===== config.mk =====
export PLATFORM = asap7
export DESIGN_NAME = coef_table_loader
export DESIGN_NICKNAME = d
export VERILOG_FILES = /design/src/rtl/dds_pkg.sv /design/src/rtl/coef_table_loader.sv
export SDC_FILE = /design/constraint.sdc
export NUM_CORES = 1
export LEC_CHECK = 0
export ABC_AREA = 1
export BUFFER_PORTS_ARGS = -buffer_cell BUFx2_ASAP7_75t_R
export CAP_MARGIN = 40
export CORE_MARGIN = 1.2
export CORE_UTILIZATION = 50
export CORNER = TC
export CTS_CLUSTER_SIZE = 20
export DETAILED_ROUTE_END_ITERATION = 12
export MAX_ROUTING_LAYER = M5
export PLACE_DENSITY = 0.7
export SLEW_MARGIN = 30
export SYNTH_ARGS = -nofsm -noshare
export SYNTH_HDL_FRONTEND = slang
export SYNTH_SLANG_ARGS = --single-unit

===== constraint.sdc =====
# times in ps, capacitances in fF
create_clock -name Fg_CLK -period 830 [get_ports Fg_CLK]
set_input_delay 166 -clock Fg_CLK [delete_from_list [all_inputs] [get_ports Fg_CLK]]
set_output_delay 166 -clock Fg_CLK [all_outputs]
set_load 3 [all_outputs]

===== src/rtl/dds_pkg.sv =====
// Shared constants and types for the DDS coefficient table path.
package dds_pkg;

    localparam int unsigned ADDR_W = 11;
    localparam int unsigned COEF_W = 48;
    localparam logic [7:0]  HDR    = 8'hA5;

    typedef enum logic [2:0] {
        ST_IDLE,
        ST_ADDR_H,
        ST_ADDR_L,
        ST_CNT_H,
        ST_CNT_L,
        ST_DATA,
        ST_CSUM
    } loader_state_t;

    localparam logic [1:0] ERR_NONE  = 2'd0;
    localparam logic [1:0] ERR_COUNT = 2'd1;
    localparam logic [1:0] ERR_CSUM  = 2'd2;

endpackage


===== src/rtl/coef_table_loader.sv =====
// Parses framed host byte streams and writes 48-bit sin/cos words into the
// coefficient RAM, reporting done or err per frame.
module coef_table_loader #(
    parameter int unsigned ADDR_W = dds_pkg::ADDR_W,
    parameter int unsigned COEF_W = dds_pkg::COEF_W,
    parameter logic [7:0]  HDR    = dds_pkg::HDR
) (
    input  logic              Fg_CLK,
    input  logic              RESET,
    input  logic [7:0]        rx_data,
    input  logic              rx_valid,
    output logic              rx_ready,
    input  logic              abort,
    output logic              wr_en,
    output logic [ADDR_W-1:0] wr_addr,
    output logic [COEF_W-1:0] wr_data,
    output logic              busy,
    output logic              done,
    output logic              err,
    output logic [1:0]        err_code
);
    import dds_pkg::*;

    localparam logic [16:0] MAX_WORDS = 17'(1) << ADDR_W;

    loader_state_t     state, state_n;
    logic [ADDR_W-1:0] addr, addr_n;
    logic [7:0]        cnt_hi, cnt_hi_n;
    logic [15:0]       remain, remain_n;
    logic [2:0]        byte_cnt, byte_cnt_n;
    logic [COEF_W-9:0] asm_reg, asm_n;
    logic [7:0]        csum, csum_n;
    logic              wr_en_n, done_n, err_n;
    logic [ADDR_W-1:0] wr_addr_n;
    logic [COEF_W-1:0] wr_data_n;
    logic [1:0]        err_code_n;
    logic [15:0]       word_cnt;
    logic              accept;

    // The write cycle is the only cycle that refuses a byte.
    assign rx_ready = ~wr_en;
    assign busy     = (state != ST_IDLE);
    assign accept   = rx_valid & rx_ready;
    assign word_cnt = {cnt_hi, rx_data};

    always_ff @(posedge Fg_CLK or posedge RESET) begin
        if (RESET) begin
            state    <= ST_IDLE;
            addr     <= '0;
            cnt_hi   <= '0;
            remain   <= '0;
            byte_cnt <= '0;
            asm_reg  <= '0;
            csum     <= '0;
            wr_en    <= 1'b0;
            wr_addr  <= '0;
            wr_data  <= '0;
            done     <= 1'b0;
            err      <= 1'b0;
            err_code <= ERR_NONE;
        end else begin
            state    <= state_n;
            addr     <= addr_n;
            cnt_hi   <= cnt_hi_n;
            remain   <= remain_n;
            byte_cnt <= byte_cnt_n;
            asm_reg  <= asm_n;
            csum     <= csum_n;
            wr_en    <= wr_en_n;
            wr_addr  <= wr_addr_n;
            wr_data  <= wr_data_n;
            done     <= done_n;
            err      <= err_n;
            err_code <= err_code_n;
        end
    end

    always_comb begin
        state_n    = state;
        addr_n     = addr;
        cnt_hi_n   = cnt_hi;
        remain_n   = remain;
        byte_cnt_n = byte_cnt;
        asm_n      = asm_reg;
        csum_n     = csum;
        wr_en_n    = 1'b0;
        wr_addr_n  = wr_addr;
        wr_data_n  = wr_data;
        done_n     = 1'b0;
        err_n      = 1'b0;
        err_code_n = err_code;

        if (abort) begin
            state_n    = ST_IDLE;
            remain_n   = '0;
            byte_cnt_n = '0;
            csum_n     = '0;
        end else if (accept) begin
            case (state)
                ST_IDLE: begin
                    csum_n = '0;
                    if (rx_data == HDR) state_n = ST_ADDR_H;
                end
                ST_ADDR_H: begin
                    addr_n  = {rx_data[ADDR_W-9:0], addr[7:0]};
                    csum_n  = csum ^ rx_data;
                    state_n = ST_ADDR_L;
                end
                ST_ADDR_L: begin
                    addr_n[7:0] = rx_data;
                    csum_n      = csum ^ rx_data;
                    state_n     = ST_CNT_H;
                end
                ST_CNT_H: begin
                    cnt_hi_n = rx_data;
                    csum_n   = csum ^ rx_data;
                    state_n  = ST_CNT_L;
                end
                ST_CNT_L: begin
                    csum_n = csum ^ rx_data;
                    if (word_cnt == '0 || {1'b0, word_cnt} > MAX_WORDS) begin
                        err_n      = 1'b1;
                        err_code_n = ERR_COUNT;
                        state_n    = ST_IDLE;
                    end else begin
                        remain_n   = word_cnt;
                        byte_cnt_n = '0;
                        state_n    = ST_DATA;
                    end
                end
                ST_DATA: begin
                    csum_n = csum ^ rx_data;
                    if (byte_cnt == 3'd5) begin
                        wr_en_n    = 1'b1;
                        wr_addr_n  = addr;
                        wr_data_n  = {asm_reg, rx_data};
                        addr_n     = addr + 1'b1;
                        byte_cnt_n = '0;
                        remain_n   = remain - 16'd1;
                        if (remain == 16'd1) state_n = ST_CSUM;
                    end else begin
                        asm_n      = {asm_reg[COEF_W-17:0], rx_data};
                        byte_cnt_n = byte_cnt + 3'd1;
                    end
                end
                ST_CSUM: begin
                    if (rx_data == csum) begin
                        done_n = 1'b1;
                    end else begin
                        err_n      = 1'b1;
                        err_code_n = ERR_CSUM;
                    end
                    state_n = ST_IDLE;
                end
                default: state_n = ST_IDLE;
            endcase
        end
    end

endmodule


* Word-level counts from Yosys, hierarchy flattened
Index checks and enable logic that the tools add are counted.
Operators by class: $add $sub $neg 3, multiply operators 0, div/mod/pow operators 0, $lt $le $gt $ge 1, equal/unequal tests 17, shift operators 0, muxes and demuxes 39, bitwise gates (word level) 5, reductions and logical operators 21
Operators with widths (number):
- $mux W16 | 4
- $pmux W16 S2 | 1
- $pmux W8 S2 | 2
- $mux W3 | 10
- $reduce_and A4 Y1 | 6
- $pmux W3 S6 | 1
- $eq A16 B1 Y1 const B | 1
- $gt A16 B12 Y1 const B | 1
- $logic_not A16 Y1 | 1
- $mux W8 | 2
- $sub A16 B1 Y16 const B | 1
- $eq A3 B3 Y1 const B | 4
- $mux W1 | 12
- $ne A3 B3 Y1 const B | 4
- $pmux W3 S2 | 2
- $add A11 B1 Y11 const B | 1
- $mux W11 | 1
- $reduce_bool A3 Y1 | 3
- $eq A8 B8 Y1 | 1
- $eq A8 B8 Y1 const B | 1
- $reduce_bool A2 Y1 | 4
- $xor A8 B8 Y8 | 1
- $eq A3 B2 Y1 const B | 2
- $ne A2 B2 Y1 const B | 3
- 13 further kinds | 17
Storage, ports and cells: register bits 153, latch bits 0, bits in writable memories 0, memory bits (read-only) 0, output and inout bits 66, word-level logic and storage cells 100, memories kept 0

* Depth between registers and ports, before layout
Gate-level depths: netlist of the first run.
depth after elaboration 6, gate-level depth with buffers 11

* Least setup slack after synthesis of the first run
Ideal clock, no wire load.
path type in2reg, from input port abort, to register addr[1], data arrival time 374.7 ps, data required time 811.2 ps, setup slack 436.5 ps, stages on the path 9, path buffers 1, cell sequence BUFx6f -> INVx4 -> AND3x1 -> NAND2x2 -> NOR2x2 -> NOR2x2 -> INVx2 -> OA21x2 -> OA21x2
On the way: cells in the longest elaborated chain, start to end 2
Ends and longest elaborated chain:
- start, declared | RTL line coef_table_loader.sv:13 | input logic abort,
- $not A1 Y1 (no source line)
- $reduce_and A4 Y1 (no source line)
- end signal, assigned | RTL line coef_table_loader.sv:63 | addr <= addr_n;
- end, declared | RTL line coef_table_loader.sv:27 | logic [ADDR_W-1:0] addr, addr_n;
No other way between the ends. A chain may end at the register's enable or synchronous reset.

* Worst setup path after layout of the first run
from input port abort, to register wr_data[0]
On the way: cells in the longest elaborated chain, start to end 2
Ends and longest elaborated chain:
- $not A1 Y1 (no source line)
- $reduce_and A4 Y1 (no source line)
- end signal, assigned | RTL line coef_table_loader.sv:71 | wr_data <= wr_data_n;
- end, declared | RTL line coef_table_loader.sv:16 | output logic [COEF_W-1:0] wr_data,
No other way between the ends.

==> flow_summary.yaml, run 1 <==
sta:
  tightest_slew_ps: 242
  clock_skew_ps: 5.57
  slew_viol_final: 0
  period_share: 0.591
  finalHoldViolations: 0
  max_freq_mhz: 2040
  fin_crit_ps: 490
  setup_tns_ps: 0
  max_slew_margin: 0.244
  setup_viol: 0
  whs_ps: 56.7
  rsz0062_at_grt: "no"
setup_path:
  required_ps: 903
  worstPathArrival_ps: 563
  cp-end-kind: "flop"
  crit_path_start: "abort"
  startpoint_type: "input pin"
  reg2reg_from: "state[2]$_DFFE_PP0P_"
  worstSetupPathType: "input pin to flop"
  path_max_fanout: 94
placement:
  gp_congestion: 0.625
  place.port_buffers: 77
  dpl.hpwl_um: 1500
global_routing:
  grt_overflow_total: 0
  grt_pass1_vias: 6981
  grt_use_total: 0.108
  grt_max_degree: 108
  grt_pass1_wl_um: 3500
logic_synthesis:
  ys_seq_area_frac: 0.484
  yosys.area.top_type: "DFFASRHQNx1"
  ys.warnings.count: 1
  synth.distinct_cells: 36
  syn_inst: 854
  ys_top_cells_by_area: "DFFASRHQNx1 (48%), NOR2x1 (10%), AO21x1 (9.3%)"
  synth.top_cell.area_share: 0.484
  ys_top_cells_by_count: "INVx1 (161), DFFASRHQNx1 (153), NOR2x1 (139), AO21x1 (128), NAND2x1 (39)"
  ys.flop_type: "DFFASRHQNx1"
  synthesis.area_um2: 120
  synth.most_common_cell: "INVx1"
  async_flop_share: 1.00
  syn_avg_cell_area_um2: 0.140
  synth_seq_cells: 153
die:
  core_area_um2: 233
  rows: 56
  initial_core_util: 0.515
  die_height_um: 17.9
  die_w_um: 17.9
  io_pins: 78
  die_area_um2: 320
detailed_routing:
  drtIter0Drc: 138
  routed_wl_um: 2140
  first_pass_iters: 4
  wire_per_inst_um: 1.79
  drc: 0
  ant_nets: 0
  num_vias: 7668
  vias_per_cell: 6.42
finish:
  drive_gt1_frac: 0.168
  fin_nets: 1082
  num-fill-cells: 1292
  diodes: 0
  utilization: 0.593
  largest_register_ffs: 48
  area_growth_syn_to_layout_pct: 15.3
clocking:
  clockBufferDepth: 2
  root_buffer: "BUFx4"
  clk_latency_ps: 86
  cts_resized: 0
  numCtsBuffers: 17
  h-tree-depth: 4
  cts.clk_slew.worst_paths_ps: 17
  post-cts-setup-buffers: 0
  cts.sinks: 153
  cts-hold-fix-buffers: 0
  cts_tree: "done"
job:
  maxCapViolations: 0
power:
  combPwrFrac: 0.279
  vdd_drop_max_mv: 1.41
  power.internal_mw: 0.413
  powerDensity_nw_per_um2: 4670
  p_sw_frac: 0.359
  clkPwrFrac: 0.304
  switching_power_mw: 0.232
  seqPwrFrac: 0.418
  power_leakage_nw: 101
hold_path:
  hold_path.class: "flop to flop"
  holdCritStartpoint: "addr[2]$_DFFE_PP0P_"
run_status:
  outcome: "finished clean"
## worst max-delay path, stage by stage
cell     delay (ps)
BUFx2            30
INVx4            23
AND3x1           52
NAND2x2          25
NOR2x2           62
BUFx6f           61
NOR2x1           31
AO21x1           29
## area by class of cell
type                            instances  area [um2]  share of cell area
Timing Repair Buffer                   81        6.49              0.0470
Tap cell                              112        3.27              0.0237
Multi-Input combinational cell        496        50.4               0.365
Sequential cell                       153        58.0               0.420
Tie cell                              153        6.69              0.0485
Inverter                              168        7.63              0.0552
Clock inverter                         13        2.01              0.0146
Clock buffer                           18        3.57              0.0259
## through the flow
stage	cells	setup slack [ps]	area [um2]	power (mW)
after floorplan	1006	249	126	0.434
after global placement	1162	304	132	0.451
after detailed placement	1162	298	132	0.452
after CTS	1193	379	138	0.646
after global routing	1194	351	138	0.665
final	1194	340	138	0.645
## layout by cell type (no fill, tap or decap), types with 18 or more instances in the layout
cell type    count
AO21x1         128
AOI21x1         21
BUFx2           77
DFFASRHQNx1    153
INVx1          160
NAND2x1         39
NAND3x1         18
NOR2x1         139
OAI21x1         37
TIEHIx1        153
## worst paths after layout
| kind | cells past startpoint | slack (ps) | endpoint |
|---|---|---|---|
| max in group asynchronous | 4 | 567 | asm_reg[8]$_DFFE_PP0P_ |
| min in group asynchronous | 2 | 96 | wr_addr[1]$_DFFE_PP0P_ |
| worst max register to register | 7 | 364 | wr_data[0]$_DFFE_PP0P_ |
| worst min register to register | 1 | 57 | addr[2]$_DFFE_PP0P_ |
| worst max-delay path | 8 | 340 | wr_data[0]$_DFFE_PP0P_ |
| worst min-delay path | 1 | 57 | addr[2]$_DFFE_PP0P_ |
## logic make-up (layout without fill, tap and decap cells)
group	count (synthesis)	in the layout	share of synthesized area
buffers and inverters	204	280	0.0946
other	1	153	0.000365
flip-flops	153	153	0.484
AO/OA/AOI/OAI	220	220	0.185
AND/OR/NAND/NOR	257	257	0.210
XOR/XNOR	19	19	0.0254
## per-layer routing
metal  part of all wire  GRT usage  wire length, um  up-vias
M1                    -          -                -     2944
M2                 0.44      0.212              939     4324
M3                 0.48      0.157             1020      346
M4                0.067     0.0200              144       54
M5                0.019     0.0192               41        0
M6                    0          -                0        0
M7                    0          -                0        -
## power by group through the flow
stage | combinational [mW] | sequential, mW | clock [mW]
2_1_floorplan | 0.164 | 0.270 | 0
3_3_place_gp | 0.177 | 0.274 | 0
3_5_place_dp | 0.178 | 0.274 | 0
4_1_cts | 0.179 | 0.270 | 0.197
5_1_grt | 0.189 | 0.272 | 0.204
6_report | 0.180 | 0.269 | 0.196
No activity file was read; power rests on OpenSTA's default activity.
==> run 2, diff against run 1 <==
clock period = 460 ps   (was 830 ps; I/O delays follow)
==> flow_summary.yaml, run 2 (synthesis results as in run 1) <==
die:
  die_area_um2: 320
  die_w_um: 17.9
  rows: 56
  io_pins: 78
  die_height_um: 17.9
  initial_core_util: 0.515
  core_area_um2: 233
job:
  maxCapViolations: 0
clocking:
  clockBufferDepth: 2
  numCtsBuffers: 17
  cts_tree: "done"
  root_buffer: "BUFx4"
  cts.clk_slew.worst_paths_ps: 17
  cts.sinks: 153
  h-tree-depth: 4
  clk_latency_ps: 86
  cts-hold-fix-buffers: 0
  post-cts-setup-buffers: 0
  cts_resized: 0
sta:
  period_share: 0.808
  rsz0062_at_grt: "no"
  whs_ps: 37.0
  slew_viol_final: 0
  setup_tns_ps: 0
  max_freq_mhz: 2690
  max_slew_margin: 0.399
  fin_crit_ps: 372
  finalHoldViolations: 0
  clock_skew_ps: 6.75
  tightest_slew_ps: 192
  setup_viol: 0
hold_path:
  hold_path.class: "input pin to asynchronous set/reset pin"
finish:
  fin_nets: 1087
  diodes: 0
  layout_commonest_cell: "INVx1"
  final_cell_mix: "INVx1 (160), DFFASRHQNx1 (153), TIEHIx1 (153)"
  area_growth_syn_to_layout_pct: 15.5
  instances_no_fill: 1200
  utilization: 0.595
  largest_register_ffs: 48
  drive_gt1_frac: 0.173
detailed_routing:
  routed_wl_um: 2160
  drtIter0Drc: 202
  ant_nets: 0
  drc: 0
  wire_per_inst_um: 1.80
  first_pass_iters: 4
  vias_per_cell: 6.30
  num_vias: 7554
power:
  power.total_mw: 1.17
  vdd_drop_max_mv: 2.60
  power_leakage_nw: 103
  powerDensity_nw_per_um2: 8470
global_routing:
  grt_max_degree: 77
  grt_pass1_vias: 7005
  grt_overflow_total: 0
  grt_pass1_wl_um: 3530
  grt_use_total: 0.109
setup_path:
  max_stage_delay_ps: 95
  path_max_fanout: 16
  startpoint_type: "flop"
  worstSetupPathType: "flop to flop"
  cp-end-kind: "flop"
  cp_cell_sequence: "INVx5 -> AND3x4 -> NOR2x2 -> INVx4 -> AOI21x1 -> NOR2x1 -> INVx1 -> OAI21x1"
  crit_path_top_delay_cell: "DFFASRHQNx1"
  worstPathArrival_ps: 435
  required_ps: 523
  regToRegSetupSlack_ps: 88
placement:
  dp_cells: 1168
  gp_congestion: 0.611
  place.port_buffers: 77
  dpl.hpwl_um: 1560
run_status:
  outcome: "finished clean"
-- run 2: cell types whose count changed in the layout (fill, tap and decap cells not counted), moves of 2 or more --
| cell | previous run | this run |
|---|---|---|
| BUFx6f | 3 | 6 |
| BUFx3 | 0 | 2 |
| CKINVDCx6p67 | 3 | 0 |
| INVx6 | 1 | 3 |
-- run 2: cell type report --
type	instances	area, um2
Fill cell	1290	94.3
Sequential cell	153	58.0
Multi-Input combinational cell	496	50.4
Inverter	168	7.63
Timing Repair Buffer	86	6.87
Tie cell	153	6.69
Clock buffer	20	3.82
Tap cell	112	3.27
Clock inverter	12	1.68
-- run 2: path summary, 6_finish.rpt --
path                                      startpoint                      end  depth (start not counted)
worst max-delay path            state[2]$_DFFE_PP0P_  byte_cnt[1]$_DFFE_PP0P_                          8
worst min-delay path                           RESET   wr_addr[5]$_DFFE_PP0P_                          2
worst max register to register  state[2]$_DFFE_PP0P_  byte_cnt[1]$_DFFE_PP0P_                          8
worst min register to register   addr[2]$_DFFE_PP0P_      addr[2]$_DFFE_PP0P_                          1
max in group asynchronous                      RESET  wr_data[14]$_DFFE_PP0P_                          3
min in group Fg_CLK                       rx_data[5]   wr_data[5]$_DFFE_PP0P_                          2
-- run 2: layer usage --
layer / global-route usage / wire length (um)
M4: 0.0187 / 157
M3: 0.159 / 1020
M5: 0.0182 / 43
M2: 0.217 / 935
M7: - / 0
M6: - / 0
-- run 2: metrics by stage --
stage	area [um2]	worst slack, ps
global placement	133	85.5
floorplan	126	141
CTS	138	90.3
global route	138	76.3
finish	138	88.2
detailed placement	133	82.5
-- run 2: worst max-delay path: cells and delay by family, from the launching register on --
family                 cells  cell delay (ps)
AOI/OAI and AO/OA          2               59
and+or+nand+nor            3              126
DFF                        1               95
buffers and inverters      3               64
-- run 2: power by group --
part	switching (mW)	leakage (nW)	internal (mW)
Sequential	0.0600	29.2	0.427
Clock	0.173	7.30	0.187
Combinational	0.186	66.1	0.139
Total	0.418	103	0.753
==> run 3, diff against run 2 <==
PLACE_DENSITY = 0.73   (was 0.7)
clock period = 330 ps   (was 460 ps; I/O delays follow)
==> flow_summary.yaml, run 3 (synthesis results as in run 1) <==
placement:
  dpl_worst_slack_ps: 5.05
  placed_cell_area_um2: 135
  place.port_buffers: 77
  dp_cells: 1187
  dpl.hpwl_um: 1620
  gp_congestion: 0.629
run_status:
  outcome: "finished clean"
detailed_routing:
  num_vias: 7754
  drtIter0Drc: 158
  ant_nets: 0
  vias_per_cell: 6.33
  routed_wl_um: 2210
  wire_per_inst_um: 1.80
  first_pass_iters: 4
  drc: 0
setup_path:
  worstSetupPathType: "flop to flop"
  worstPathArrival_ps: 385
  cp-end-kind: "flop"
  startpoint_type: "flop"
  required_ps: 394
  path_max_fanout: 16
global_routing:
  grt_max_degree: 61
  grt_pass1_vias: 7030
  grt_use_total: 0.111
  grt_pass1_wl_um: 3570
  grt_overflow_total: 0
finish:
  drive_gt1_frac: 0.192
  fin_nets: 1113
  area_growth_syn_to_layout_pct: 17.8
  utilization: 0.606
  diodes: 0
  final_cell_mix: "INVx1 (159), DFFASRHQNx1 (153), TIEHIx1 (153)"
  layout_commonest_cell: "INVx1"
  largest_register_ffs: 48
  instances_no_fill: 1225
  fin_area_um2: 141
  num-fill-cells: 1208
clocking:
  h-tree-depth: 4
  clk_latency_ps: 85
  root_buffer: "BUFx4"
  cts.sinks: 153
  clockBufferDepth: 2
  cts.clk_slew.worst_paths_ps: 18
  numCtsBuffers: 17
  cts_tree: "done"
die:
  die_height_um: 17.9
  initial_core_util: 0.515
  die_area_um2: 320
  die_w_um: 17.9
  rows: 56
  io_pins: 78
  core_area_um2: 233
sta:
  fin_ws_ps: 8.99
  finalHoldViolations: 0
  fin_crit_ps: 321
  max_freq_mhz: 3120
  setup_viol: 0
  slew_viol_final: 0
  period_share: 0.973
  max_slew_margin: 0.572
  tightest_slew_ps: 137
  clock_skew_ps: 6.28
job:
  maxCapViolations: 0
power:
  power.total_mw: 1.65
  powerDensity_nw_per_um2: 11700
  vdd_drop_max_mv: 3.93
  power_leakage_nw: 106
hold_path:
  hold_path.class: "input pin to flop"
## run 3: cell count changes in the layout (fill, tap and decap cells not counted)
cell          delta
INVx5            -3
INVx4            +1
CKINVDCx6p67     +1
BUFx4f           +1
CKINVDCx5p33     +2
INVx2            +1
BUFx3           +23
INVx1            -1
BUFx6f           +1
CKINVDCx8        -1
## run 3: timing repair
action                                  in CTS  in global routing
pin swaps                                    0                  1
cloned                                       0                  0
endpoints found under the setup margin       1                 25
hold endpoints to repair                     0                  2
setup buffers                                1                  5
resized for setup                            0                  2
hold buffers                                 0                  1
## run 3: path summary, 6_finish.rpt
path / startpoint / endpoint / slack (ps) / depth (start not counted)
worst max-delay path: state[2]$_DFFE_PP0P_ / remain[5]$_DFFE_PP0P_ / 9 / 9
worst min-delay path: rx_data[2] / asm_reg[2]$_DFFE_PP0P_ / 7 / 2
worst max register to register: state[2]$_DFFE_PP0P_ / remain[5]$_DFFE_PP0P_ / 9 / 9
worst min register to register: err_code[0]$_DFFE_PP0P_ / err_code[0]$_DFFE_PP0P_ / 57 / 1
max in group asynchronous: RESET / wr_data[28]$_DFFE_PP0P_ / 196 / 4
min in group asynchronous: RESET / addr[0]$_DFFE_PP0P_ / 18 / 3
## run 3: power breakdown
group | internal [mW] | switching, mW | total, mW
sequential | 0.595 | 0.0769 | 0.672
combinational | 0.207 | 0.269 | 0.476
clock | 0.258 | 0.239 | 0.497
total | 1.06 | 0.585 | 1.65
## run 3: final cells by class
type | count | area (um2) | share of cell area
clock buffer | 19 | 3.75 | 0.0266
inverter | 168 | 7.64 | 0.0541
multi-input combinational | 496 | 50.4 | 0.357
timing repair buffer | 112 | 9.21 | 0.0653
tap | 112 | 3.27 | 0.0231
clock inverter | 12 | 2.13 | 0.0151
sequential | 153 | 58.0 | 0.411
tie | 153 | 6.69 | 0.0474
## run 3: metal layers
metal / wire [um] / up-vias / track usage / part of all wire
M7: 0 / - / - / 0
M6: 0 / 0 / - / 0
M5: 34 / 0 / 0.0171 / 0.015
M4: 202 / 49 / 0.0216 / 0.091
M3: 1090 / 413 / 0.165 / 0.49
M2: 882 / 4286 / 0.212 / 0.40
M1: - / 3006 / - / -
## run 3: metrics by stage
stage / hold slack (ps) / TNS (ps)
5_1_grt: 2.93 / -4.45
4_1_cts: 1.65 / 0
6_report: 7.27 / 0
2_1_floorplan: 54.9 / 0
3_5_place_dp: 57.5 / 0
3_3_place_gp: 57.1 / 0
## run 3: critical path, stage by stage (launching register included)
cell and delay, ps:
DFFASRHQNx1 62, BUFx3 27, INVx5 10, AND3x4 45, NAND2x2 29, NOR2x2 21, NOR2x2 25, BUFx3 37
AO21x1 28, NAND2x1 10
